$ cat src/rtl/ramp_dac_gen.sv
// Reference-ramp generator for the single-slope ADC: settle/discharge, stepped ramp code,
// and a first-order delta-sigma bitstream of that code for the external RC filter.
module ramp_dac_gen #(
  parameter int CODE_BITS    = 10,
  parameter int STEP_CYCLES  = 4,
  parameter int DISCH_CYCLES = 64,
  parameter int RAMP_MAX     = 1023,
  parameter bit CONTINUOUS   = 1'b0
) (
  input  logic                 clk_in,
  input  logic                 user_reset,
  input  logic                 enable,
  input  logic                 start,
  output logic                 ramp_pdm,
  output logic                 discharge,
  output logic [CODE_BITS-1:0] ramp_code,
  output logic                 ramp_sync,
  output logic                 busy,
  output logic                 done
);

  localparam int CNT_MAX = (DISCH_CYCLES > STEP_CYCLES) ? DISCH_CYCLES : STEP_CYCLES;
  localparam int CNT_W   = $clog2(CNT_MAX + 1);
  localparam logic [CNT_W-1:0]     DISCH_LAST = CNT_W'(DISCH_CYCLES - 1);
  localparam logic [CNT_W-1:0]     STEP_LAST  = CNT_W'(STEP_CYCLES - 1);
  localparam logic [CODE_BITS-1:0] CODE_LAST  = CODE_BITS'(RAMP_MAX);

  typedef enum logic [1:0] {
    S_IDLE   = 2'd0,
    S_SETTLE = 2'd1,
    S_RAMP   = 2'd2
  } state_t;

  state_t               state_q, state_d;
  logic [CNT_W-1:0]     cnt_q, cnt_d;
  logic [CODE_BITS-1:0] code_q, code_d;
  logic [CODE_BITS:0]   acc_q, acc_d;
  logic                 pdm_q, pdm_d;
  logic                 discharge_q, discharge_d;
  logic                 sync_q, sync_d;
  logic                 busy_q, busy_d;
  logic                 done_q, done_d;
  logic [CODE_BITS-1:0] acc_base_s;
  logic [CODE_BITS:0]   sum_s;

  always_ff @(posedge clk_in) begin
    if (user_reset) begin
      state_q     <= S_IDLE;
      cnt_q       <= '0;
      code_q      <= '0;
      acc_q       <= '0;
      pdm_q       <= 1'b0;
      discharge_q <= 1'b1;
      sync_q      <= 1'b0;
      busy_q      <= 1'b0;
      done_q      <= 1'b0;
    end else begin
      state_q     <= state_d;
      cnt_q       <= cnt_d;
      code_q      <= code_d;
      acc_q       <= acc_d;
      pdm_q       <= pdm_d;
      discharge_q <= discharge_d;
      sync_q      <= sync_d;
      busy_q      <= busy_d;
      done_q      <= done_d;
    end
  end

  // Completion is tested before abort so a ramp finishing as enable drops still reports done.
  always_comb begin
    state_d = state_q;
    cnt_d   = cnt_q;
    code_d  = code_q;
    done_d  = 1'b0;
    case (state_q)
      S_IDLE: begin
        cnt_d  = '0;
        code_d = '0;
        if (start && enable) state_d = S_SETTLE;
        else                 state_d = S_IDLE;
      end
      S_SETTLE: begin
        code_d = '0;
        if (!enable) begin
          state_d = S_IDLE;
          cnt_d   = '0;
        end else if (cnt_q == DISCH_LAST) begin
          state_d = S_RAMP;
          cnt_d   = '0;
        end else begin
          cnt_d = cnt_q + CNT_W'(1);
        end
      end
      S_RAMP: begin
        if ((cnt_q == STEP_LAST) && (code_q == CODE_LAST)) begin
          done_d  = 1'b1;
          cnt_d   = '0;
          code_d  = '0;
          state_d = (CONTINUOUS && enable) ? S_SETTLE : S_IDLE;
        end else if (!enable) begin
          state_d = S_IDLE;
          cnt_d   = '0;
          code_d  = '0;
        end else if (cnt_q == STEP_LAST) begin
          cnt_d  = '0;
          code_d = code_q + CODE_BITS'(1);
        end else begin
          cnt_d = cnt_q + CNT_W'(1);
        end
      end
      default: begin
        state_d = S_IDLE;
        cnt_d   = '0;
        code_d  = '0;
      end
    endcase
  end

  // Modulator integrates the code that will be on ramp_code next cycle, so pdm and code align.
  always_comb begin
    acc_base_s  = (state_q == S_RAMP) ? acc_q[CODE_BITS-1:0] : '0;
    sum_s       = {1'b0, acc_base_s} + {1'b0, code_d};
    discharge_d = (state_d != S_RAMP);
    busy_d      = (state_d != S_IDLE);
    sync_d      = (state_q != S_RAMP) && (state_d == S_RAMP);
    if (state_d == S_RAMP) begin
      acc_d = sum_s;
      pdm_d = sum_s[CODE_BITS];
    end else begin
      acc_d = '0;
      pdm_d = 1'b0;
    end
  end

  assign ramp_pdm  = pdm_q;
  assign discharge = discharge_q;
  assign ramp_code = code_q;
  assign ramp_sync = sync_q;
  assign busy      = busy_q;
  assign done      = done_q;

endmodule

$ cat config.mk
export PLATFORM = asap7
export DESIGN_NAME = ramp_dac_gen
export DESIGN_NICKNAME = d
export VERILOG_FILES = /design/src/rtl/ramp_dac_gen.sv
export SDC_FILE = /design/constraint.sdc
export NUM_CORES = 1
export LEC_CHECK = 0
export BUFFER_PORTS_ARGS = -buffer_cell BUFx2_ASAP7_75t_R
export CAP_MARGIN = 10
export CELL_PAD_IN_SITES_DETAIL_PLACEMENT = 0
export CELL_PAD_IN_SITES_GLOBAL_PLACEMENT = 1
export CORE_AREA = 1 1 9.3 9.5
export CORNER = BC
export CTS_BUF_LIST = BUFx4_ASAP7_75t_R BUFx8_ASAP7_75t_R
export DETAILED_ROUTE_END_ITERATION = 6
export DIE_AREA = 0 0 10.3 10.5
export PLACE_DENSITY_LB_ADDON = 0.1
export REMOVE_ABC_BUFFERS = 1
export SETUP_SLACK_MARGIN = 50.0
export SLEW_MARGIN = 5
export SYNTH_ARGS = -nofsm -noshare
export SYNTH_HDL_FRONTEND = slang
export SYNTH_SLANG_ARGS = --single-unit
$ cat constraint.sdc
# times in ps, capacitances in fF
create_clock -name clk_in -period 413 [get_ports clk_in]
set_input_delay 61.95 -clock clk_in [delete_from_list [all_inputs] [get_ports clk_in]]
set_output_delay 61.95 -clock clk_in [all_outputs]
set_load 5 [all_outputs]
$ cat asap7_excerpts/config.mk
# From asap7/config.mk (excerpt)
# The design's config.mk overrides what is set with ?=.
export DONT_USE_CELLS          = *x1p*_ASAP7* *xp*_ASAP7*
export DONT_USE_CELLS          += SDF* ICG*
export IO_PLACER_H             ?= M4
export IO_PLACER_V             ?= M5
export PLACE_DENSITY ?= 0.60
export MIN_ROUTING_LAYER       ?= M2
export MIN_CLK_ROUTING_LAYER   ?= M4
export MAX_ROUTING_LAYER       ?= M7
$ cat asap7_excerpts/tech.lef
# From asap7/lef/asap7_tech_1x_201209.lef (excerpt)
LAYER M2
  TYPE ROUTING ;
  DIRECTION HORIZONTAL ;
  WIDTH 0.018 ;
  PITCH 0.045 0.036 ;
END M2
LAYER M3
  TYPE ROUTING ;
  DIRECTION VERTICAL ;
  PITCH 0.036 ;
  WIDTH 0.018 ;
END M3
LAYER M4
  TYPE ROUTING ;
  DIRECTION HORIZONTAL ;
  PITCH 0.048 ;
  WIDTH 0.024 ;
END M4
LAYER M5
  TYPE ROUTING ;
  DIRECTION VERTICAL ;
  PITCH 0.048 ;
  WIDTH 0.024 ;
END M5
LAYER M6
  TYPE ROUTING ;
  DIRECTION HORIZONTAL ;
  PITCH 0.064 ;
  WIDTH 0.032 ;
END M6
LAYER M7
  TYPE ROUTING ;
  DIRECTION VERTICAL ;
  PITCH 0.064 ;
  WIDTH 0.032 ;
  TYPE ROUTING ;
  DIRECTION VERTICAL ;
END M7
# From asap7/lef/asap7sc7p5t_28_R_1x_220121a.lef (excerpt)
SITE asap7sc7p5t
  CLASS CORE ;
  SIZE 0.054 BY 0.270 ;
END asap7sc7p5t
$ cat asap7_excerpts/setRC.tcl
# From asap7/setRC.tcl (excerpt)
# kohm/um and fF/um, for estimates until the routed wires are extracted.
set_layer_rc -layer M2 -resistance 4.62311E-02 -capacitance 1.84542E-01
set_layer_rc -layer M3 -resistance 3.63251E-02 -capacitance 1.53955E-01
set_layer_rc -layer M4 -resistance 2.03083E-02 -capacitance 1.89434E-01
set_layer_rc -layer M5 -resistance 1.93005E-02 -capacitance 1.71593E-01
set_layer_rc -layer M6 -resistance 1.18619E-02 -capacitance 1.76146E-01
set_layer_rc -layer M7 -resistance 1.25311E-02 -capacitance 1.47030E-01
set_wire_rc -signal -resistance 3.23151E-02 -capacitance 1.73323E-01
set_wire_rc -clock -resistance 5.13971E-02 -capacitance 1.44549E-01
$ cat asap7_excerpts/cells.lib
/* An excerpt, not the whole library; the values are those that the flow read. It holds, for a
   selection of cell families, the type with the most instances after synthesis. Some cells of the
   worst setup path after layout are included. Some of that path's arcs have their delay table, with
   only the index points near the path's slews and loads. Where several tables fit an arc's edges,
   the slowest sets its delay; tables that set no delay on this path are left out. All files have
   the units and conditions of the first. Other cells, attributes and tables are omitted. */
/* asap7/lib/NLDM/asap7sc7p5t_INVBUF_RVT_FF_nldm_220122.lib.gz */
library (asap7sc7p5t_INVBUF_RVT_FF_nldm_211120) {
  delay_model : table_lookup;
  capacitive_load_unit (1,ff);
  leakage_power_unit : "1pW";
  time_unit : "1ps";
  voltage_unit : "1V";
  nom_temperature : 0;
  nom_voltage : 0.77;
  operating_conditions (PVT_0P77V_0C) {
    process : 1;
    temperature : 0;
    voltage : 0.77;
  }
  cell (INVx1_ASAP7_75t_R) {
    area : 0.04374;
    leakage_power () {
      value : 32.6162;
    }
    pin (Y) {
      direction : output;
      function : "!A";
      max_capacitance : 46.08;
    }
    pin (A) {
      direction : input;
      capacitance : 0.683716;
    }
  }
}
/* asap7/lib/NLDM/asap7sc7p5t_SIMPLE_RVT_FF_nldm_211120.lib.gz */
library (asap7sc7p5t_SIMPLE_RVT_FF_nldm_250407) {
  lu_table_template (delay_template_7x7) {
    variable_1 : input_net_transition;
    variable_2 : total_output_net_capacitance;
  }
  cell (AND2x2_ASAP7_75t_R) {
    area : 0.08748;
    cell_leakage_power : 91.3895;
    leakage_power () {
      value : 91.3895;
    }
    pin (Y) {
      direction : output;
      function : "(A * B)";
      max_capacitance : 92.16;
    }
    pin (A) {
      direction : input;
      capacitance : 0.565527;
    }
    pin (B) {
      direction : input;
      capacitance : 0.577011;
    }
  }
  cell (AND2x4_ASAP7_75t_R) {
    area : 0.1458;
    pin (Y) {
      direction : output;
      function : "(A * B)";
      max_capacitance : 184.32;
      timing () {
        related_pin : "B";
        timing_sense : positive_unate;
        timing_type : combinational;
        cell_rise (delay_template_7x7) {
          index_1 ("5, 10, 20");
          index_2 ("2.88, 5.76");
          values ( \
            "14.0492, 16.5452", \
            "15.5063, 17.9984", \
            "18.0845, 20.5913" \
          );
        }
      }
    }
    pin (A) {
      direction : input;
      capacitance : 1.12829;
    }
    pin (B) {
      direction : input;
      capacitance : 1.0873;
    }
  }
  cell (NAND2x1_ASAP7_75t_R) {
    area : 0.08748;
    cell_leakage_power : 73.0228;
    leakage_power () {
      value : 73.0228;
    }
    pin (Y) {
      direction : output;
      function : "(!A) + (!B)";
      max_capacitance : 46.08;
    }
    pin (A) {
      direction : input;
      capacitance : 1.07898;
    }
    pin (B) {
      direction : input;
      capacitance : 1.08055;
    }
  }
  cell (OR5x1_ASAP7_75t_R) {
    area : 0.11664;
    pin (Y) {
      direction : output;
      function : "(A) + (B) + (C) + (D) + (E)";
      max_capacitance : 46.08;
      timing () {
        related_pin : "E";
        timing_sense : positive_unate;
        timing_type : combinational;
        cell_rise (delay_template_7x7) {
          index_1 ("10, 20, 40");
          index_2 ("2.88, 5.76, 11.52");
          values ( \
            "22.705, 30.5741, 45.8699", \
            "25.7456, 33.582, 48.8742", \
            "30.4113, 38.2622, 53.5598" \
          );
        }
      }
    }
    pin (A) {
      direction : input;
      capacitance : 0.56734;
    }
    pin (B) {
      direction : input;
      capacitance : 0.522478;
    }
    pin (C) {
      direction : input;
      capacitance : 0.520474;
    }
    pin (D) {
      direction : input;
      capacitance : 0.52088;
    }
    pin (E) {
      direction : input;
      capacitance : 0.561649;
    }
  }
  cell (XNOR2x1_ASAP7_75t_R) {
    area : 0.17496;
    pin (Y) {
      direction : output;
      function : "(A * B) + (!A * !B)";
      max_capacitance : 46.08;
      timing () {
        related_pin : "B";
        timing_sense : positive_unate;
        timing_type : combinational;
        when : "A";
        cell_rise (delay_template_7x7) {
          index_1 ("10, 20, 40");
          index_2 ("0.72, 1.44");
          values ( \
            "15.2475, 16.6891", \
            "16.9695, 18.4264", \
            "19.5197, 21.0044" \
          );
        }
      }
    }
    pin (A) {
      direction : input;
      capacitance : 1.68122;
    }
    pin (B) {
      direction : input;
      capacitance : 1.69924;
    }
  }
  cell (XNOR2x2_ASAP7_75t_R) {
    area : 0.16038;
    cell_leakage_power : 154.365;
    leakage_power () {
      value : 154.365;
    }
    pin (Y) {
      direction : output;
      function : "(A * B) + (!A * !B)";
      max_capacitance : 92.16;
    }
    pin (A) {
      direction : input;
      capacitance : 1.08224;
    }
    pin (B) {
      direction : input;
      capacitance : 1.01434;
    }
  }
}
/* asap7/lib/NLDM/asap7sc7p5t_SEQ_RVT_FF_nldm_220123.lib */
library (asap7sc7p5t_SEQ_RVT_FF_nldm_220123) {
  lu_table_template (delay_template_7x7) {
    variable_1 : input_net_transition;
    variable_2 : total_output_net_capacitance;
  }
  cell (DFFHQNx1_ASAP7_75t_R) {
    area : 0.2916;
    leakage_power () {
      value : 150.698;
    }
    pin (QN) {
      direction : output;
      function : "IQN";
      max_capacitance : 46.08;
      timing () {
        related_pin : "CLK";
        timing_sense : non_unate;
        timing_type : rising_edge;
        cell_fall (delay_template_7x7) {
          index_1 ("10, 20");
          index_2 ("1.44, 2.88, 5.76");
          values ( \
            "37.3171, 43.095, 51.954", \
            "40.0331, 45.8049, 54.6668" \
          );
        }
      }
    }
    pin (CLK) {
      direction : input;
      capacitance : 0.52201;
    }
    pin (D) {
      direction : input;
      capacitance : 0.62135;
    }
    ff (IQN,IQNN) {
      clocked_on : "CLK";
      next_state : "!D";
    }
  }
}
Word-level counts from Yosys, hierarchy flattened --
Cells that the tools add are included.
Word-level totals: bits in latches 0, memories kept 0, RAM bits 0, memory bits (read-only) 0, input port bits 4, register bits after elaboration 34
Operators by class: div/mod/pow operators 0, reductions and logical operators 7, mux-type cells 18, shift-type cells 0, bitwise gates (word level) 2, multiply operators 0, equality and inequality tests 8, $add $sub $neg 3, order comparisons 0
Operator list (number):
- two-way mux 10 bit | 5
- two-way mux 7 bit | 5
- case mux 7 bit (2 select lines) | 1
- adder 10 x 10 -> 11 bit | 1
- adder 10 x 1 -> 10 bit, second input constant | 1
- == test 10 bit, second input constant | 1
- two-way mux 2 bit | 4
- adder 7 x 1 -> 7 bit, second input constant | 1
- == test 7 x 2 -> 1 bit, second input constant | 1
- == test 7 x 6 -> 1 bit, second input constant | 1
- case mux 2 bit (3 select lines) | 1
- == test 2 bit, second input constant | 2
- != test 2 bit, second input constant | 2
- OR reduction 2 bit | 2
- logical AND 1 bit | 3
- == test 2 x 1 -> 1 bit, second input constant | 1
- logical NOT 2 bit | 1
- two-way mux 1 bit | 2
- NOT 1 bit | 2
- nonzero test 2 bit | 1

Longest topological paths before layout --
depth in word-level cells 7, mapped depth 14

Worst setup path before layout --
Ideal clock, no wire load.
kind register to register, start point register state_q[1], end point register acc_q[8], stages on the path, launching flop included 15, setup slack 90.0 ps, arrival time 308.0 ps, required time 398.1 ps, library setup time 14.9 ps, cells stage by stage DFFHQNx1 > INVx1 > AND3x1 > BUFx2 > OAI21x1 > AOI21x1 > FAx1 > INVx1 > AND5x1 > OA211x2 > OA22x2 > AO21x2 > MAJx2 > XNOR2x1 > AND2x4
Between the ends: elaborated cells between the ends (all ways) 14, classes of those cells add/sub (1); eq/ne (3); mux (7); bitwise (1); reduce/logical (2)
RTL lines:
- start, declared | RTL line 34 | state_t state_q, state_d;
- start signal, assigned | RTL line 58 | state_q <= state_d;
- == test 2 bit | RTL line 76 | case (state_q)
- two-way mux 10 bit | RTL line 76
- via code_d[1] | RTL line 36 | logic [CODE_BITS-1:0] code_q, code_d;
- adder 10 x 10 -> 11 bit | RTL line 123 | sum_s = {1'b0, acc_base_s} + {1'b0, code_d};
- end signal, assigned | RTL line 51 | acc_q <= '0;
- end signal, assigned | RTL line 61 | acc_q <= acc_d;
- end, declared | RTL line 37 | logic [CODE_BITS:0] acc_q, acc_d;
The timed path passes the listed nets, and every way through them passes these cells. A chain may end at the register's enable or synchronous reset.

Final worst setup path --
start point register cnt_q[6], end point register acc_q[8]
Between the ends: longest elaborated chain between the ends 7, elaborated cells between the ends (all ways) 15, classes of those cells add/sub (1); eq/ne (3); mux (8); bitwise (1); reduce/logical (2)
RTL lines:
- start, declared | RTL line 35 | logic [CNT_W-1:0] cnt_q, cnt_d;
- start signal, assigned | RTL line 59 | cnt_q <= cnt_d;
- parallel branches: the longest is 7 deep, another holds adder 10 x 10 -> 11 bit
Several ways; the timed one is not identified.

Use of the excerpt's cells after synthesis --
Instances and area:
- DFFHQNx1 | number 34, total area 9.914 µm²
- INVx1 | number 32, total area 1.400 µm²
- AND2x2 | number 26, total area 2.274 µm²
- XNOR2x2 | number 16, total area 2.566 µm²
- NAND2x1 | number 14, total area 1.225 µm²
- OR5x1 | number 5, total area 0.583 µm²
- XNOR2x1 | number 1, total area 0.175 µm²
- AND2x4 | number 1, total area 0.146 µm²
- other types (31) | number 129, total area 14.157 µm²
- total | number 258, total area 32.440 µm²

Cell delays on the worst setup path of the routed design --
Loads are pin plus wire capacitance. Wire resistance can move a delay away from a plain table lookup.
Start of the path: kind register to register, clock arrival at the launching flip-flop 41.8 ps
Arcs:
- DFFHQNx1 | arc CLK -> QN, transitions rise -> fall, input wire delay 0.0 ps, slew at the input 17.9 ps, load 4.22 fF, arc delay 49.2 ps, output arrival 91.1 ps
- NAND3x1 | arc C -> Y, transitions fall -> rise, input wire delay 0.2 ps, slew at the input 32.4 ps, load 2.20 fF, arc delay 24.0 ps, output arrival 115.3 ps
- OR5x1 | arc E -> Y, transitions rise -> rise, input wire delay 0.3 ps, slew at the input 27.0 ps, load 9.46 fF, arc delay 44.0 ps, output arrival 159.5 ps
- AND2x2 | arc A -> Y, transitions rise -> rise, input wire delay 2.2 ps, slew at the input 62.7 ps, load 2.75 fF, arc delay 24.1 ps, output arrival 185.8 ps
- AND3x1 | arc C -> Y, transitions rise -> rise, input wire delay 0.2 ps, slew at the input 13.3 ps, load 1.74 fF, arc delay 21.7 ps, output arrival 207.6 ps
- FAx1 | arc CI -> CON, transitions rise -> fall, input wire delay 0.1 ps, slew at the input 15.6 ps, load 0.73 fF, arc delay 14.1 ps, output arrival 221.8 ps
- INVx1 | arc A -> Y, transitions fall -> rise, input wire delay 0.0 ps, slew at the input 20.5 ps, load 1.79 fF, arc delay 12.7 ps, output arrival 234.5 ps
- AND5x1 | arc C -> Y, transitions rise -> rise, input wire delay 0.1 ps, slew at the input 16.0 ps, load 1.43 fF, arc delay 31.8 ps, output arrival 266.5 ps
- OA211x2 | arc A1 -> Y, transitions rise -> rise, input wire delay 0.2 ps, slew at the input 16.7 ps, load 0.64 fF, arc delay 21.0 ps, output arrival 287.7 ps
- OA22x2 | arc B1 -> Y, transitions rise -> rise, input wire delay 0.1 ps, slew at the input 7.7 ps, load 1.92 fF, arc delay 18.2 ps, output arrival 305.9 ps
- AO21x2 | arc A2 -> Y, transitions rise -> rise, input wire delay 0.2 ps, slew at the input 10.4 ps, load 2.73 fF, arc delay 18.8 ps, output arrival 324.9 ps
- MAJx2 | arc B -> Y, transitions rise -> rise, input wire delay 0.3 ps, slew at the input 12.4 ps, load 1.77 fF, arc delay 21.0 ps, output arrival 346.2 ps
- XNOR2x1 | arc B -> Y, transitions rise -> rise, input wire delay 0.1 ps, slew at the input 10.1 ps, load 1.17 fF, arc delay 16.1 ps, output arrival 362.4 ps
- AND2x4 | arc B -> Y, transitions rise -> rise, input wire delay 0.1 ps, slew at the input 14.1 ps, load 0.78 fF, arc delay 14.7 ps, output arrival 377.3 ps
At the end point: arrival time 377.3 ps, required time 447.5 ps, setup slack 70.2 ps

==> results.md <==
* Synth Instances at 258
* Commonest non-fill, non-tap cells in the layout: DFFHQNx1 (34), INVx1 (32), AND2x2 (26)
* Inserted Clock Buffers at 5
* RSZ-0062 raised after global routing: false
* Final Core Density at 51.42%
* Max VDD drop at roughly 2.0 mV
* CTS H-tree depth at 2
* Most common cell after layout, fill and taps aside: DFFHQNx1
* TritonRoute pass-1 iters at 3
* Vias in the first global route at around 2,100
* Max-Cap Viols at 0
* Async S/R FF share, synth at 0%
* DRT iter0 DRCs at 74
* Critical path arrival at 377 ps
* Area growth syn-to-layout at 9.616%
* Num Clock Sinks at 34
* Fin Setup TNS at 0 ps
* First-pass GRT wire length at 1004 um
* Max-slew headroom at 80.39%
* Core Rows at 31
* Crit Path Class: reg2reg
* Die span in x at between 10 and 15 um
* RePlAce Congestion at 0.5314
* CTS Buffer Depth at 2
* Hold/Removal Path Class: in2reg
* Vias/cell at between 6 and 7
* #FFs+latches synth at 34
* PwrDens at about 6000 mW/mm^2
* Initial Util at between 40% and 50%
* F_max at between 2000 and 3000 MHz
* I/O pin count at 19
* Largest net degree at the start of global routing at 13
* Post-CTS Resized at 0
* Die area at ~110 sq um
* IO buf count at 18
* Final ANT Viol Nets at 0
* Worst-Skew Late Latency at ~42 ps
* Leak pwr at between 20 and 25 nW
* CP max FO at 10
* Unique cell type count in the Yosys netlist at 39
* Reg clk slew, reported paths at 18 ps
* Core ar. at just under 70 sq um
* Post-route DRC at 0
* Final worst-path cycle share at a little over 80%
* Mapped Area at 32.44 sq um
* Total wire length at roughly 620 um
* CTS tree: done
* Ant. Diodes at 0
* Hold Vio Cnt, Final at 0
* Area after DPL at 34.80 sq um
* Mean routed wirelength per cell at around 1.8 um
* Syn Area/Cell at 0.1257 sq um
* Remaining Overflow, GRT at 0
* Post-cts hold buffer count at 0
* Minimum clock period at 342.8 ps
* Register area share after synthesis at a little under a third
* Postcts setup bufs at 0
* Layout Cells excl Fill at between 300 and 400
* Slew Viols, Final at 0
* Synth warnings at 1
* Worst setup EP type: flip-flop
* Setup Skew at 2.655 ps
* Count of endpoints failing setup in the final report at 0
* Post-Place Cells at roughly 330
* Vias at roughly 2,300
* Die H at 10.50 um
* Final Cell Area at 35.56 sq um
* Status: finished clean
* Startpoint types: flip-flop
* Fraction of layout cells with a size suffix above 1 at 38.99%
* NumNets Final at ~280
* Worst-margin pin slew at around 63 ps
* Total track usage at 7.206%
* Clock root buffer: BUFx4
* CP required at 447 ps
* Hpwl dp at between 400 and 500 um
* Synth Flop Type: DFFHQNx1
* Reg2reg setup slack at 70 ps
[worst paths after layout]
check | start | endpoint | depth (start not counted)
worst max-delay path | cnt_q[6]$_SDFF_PP0_ | acc_q[8]$_SDFF_PP0_ | 13
worst max register to register | cnt_q[6]$_SDFF_PP0_ | acc_q[8]$_SDFF_PP0_ | 13
worst min-delay path | user_reset | done$_SDFF_PP0_ | 3
worst min register to register | ramp_code[9]$_SDFF_PP0_ | done$_SDFF_PP0_ | 2
[power by group]
part           total (mW)  internal (mW)  switching [mW]
Combinational     0.00510        0.00181         0.00328
Sequential          0.124          0.124        0.000598
Clock              0.0829         0.0336          0.0493
Total               0.213          0.159          0.0532
[critical path: stages (launching register included)]
cell	delay (ps)
DFFHQNx1	49
NAND3x1	24
OR5x1	44
AND2x2	24
AND3x1	22
FAx1	14
INVx1	13
AND5x1	32
OA211x2	21
OA22x2	18
AO21x2	19
MAJx2	21
XNOR2x1	16
AND2x4	15
[flip-flops by register name, summed over array words and instances (netlist names)]
register	count
acc_q	10
ramp_code	10
cnt_q	7
state_q	2
busy	1
discharge	1
done	1
ramp_pdm	1
ramp_sync	1
[cells in the mapped netlist, types with 5 or more instances]
master | instances | area [sq um]
OA21x2 | 7 | 0.7144
NOR2x1 | 12 | 1.050
AND2x2 | 26 | 2.274
AND4x1 | 8 | 0.8165
NAND2x1 | 14 | 1.225
AND3x1 | 13 | 1.137
OR2x2 | 8 | 0.6998
OAI21x1 | 8 | 0.9331
DFFHQNx1 | 34 | 9.914
OR5x1 | 5 | 0.5832
AO21x1 | 7 | 0.6124
OR3x1 | 12 | 1.050
INVx1 | 32 | 1.400
XNOR2x2 | 16 | 2.566
OR4x1 | 8 | 0.8165
XOR2x2 | 5 | 0.8019
[kinds of logic after synthesis]
logic type	Yosys count	synth area share (%)
simple gates	119	34.97
buf+inv	41	7.191
compound gates	39	14.92
flops	34	30.56
xor+xnor	22	10.92
fa+ha+maj	3	1.438
[through the flow]
| stage | power (mW) | hold WS [ps] | setup slack (ps) |
|---|---|---|---|
| global route | 0.2172 | 36.43 | 60.89 |
| CTS | 0.2140 | 36.88 | 72.01 |
| finish | 0.2125 | 37.92 | 70.15 |
| detailed placement | 0.1343 | 49.32 | 66.24 |
| global placement | 0.1343 | 50.27 | 68.30 |
| floorplan | 0.1321 | 47.12 | 82.82 |
[final cells by class]
type / instances / area, sq um
clock buffers: 5 / 0.5103
clock inverters: 3 / 0.2479
fillers: 396 / 33.59
inverters: 32 / 1.400
multi-input cells: 183 / 20.19
flip-flops and latches: 34 / 9.914
well taps: 62 / 1.808
repair buffers: 20 / 1.487
[routing by layer]
metal	track usage (%)	wire length [um]
M7	0	0
M6	0	0
M5	1.677	13
M4	2.094	47
M3	14.31	297
M2	16.83	258
No activity file was read; power rests on OpenSTA's default activity.
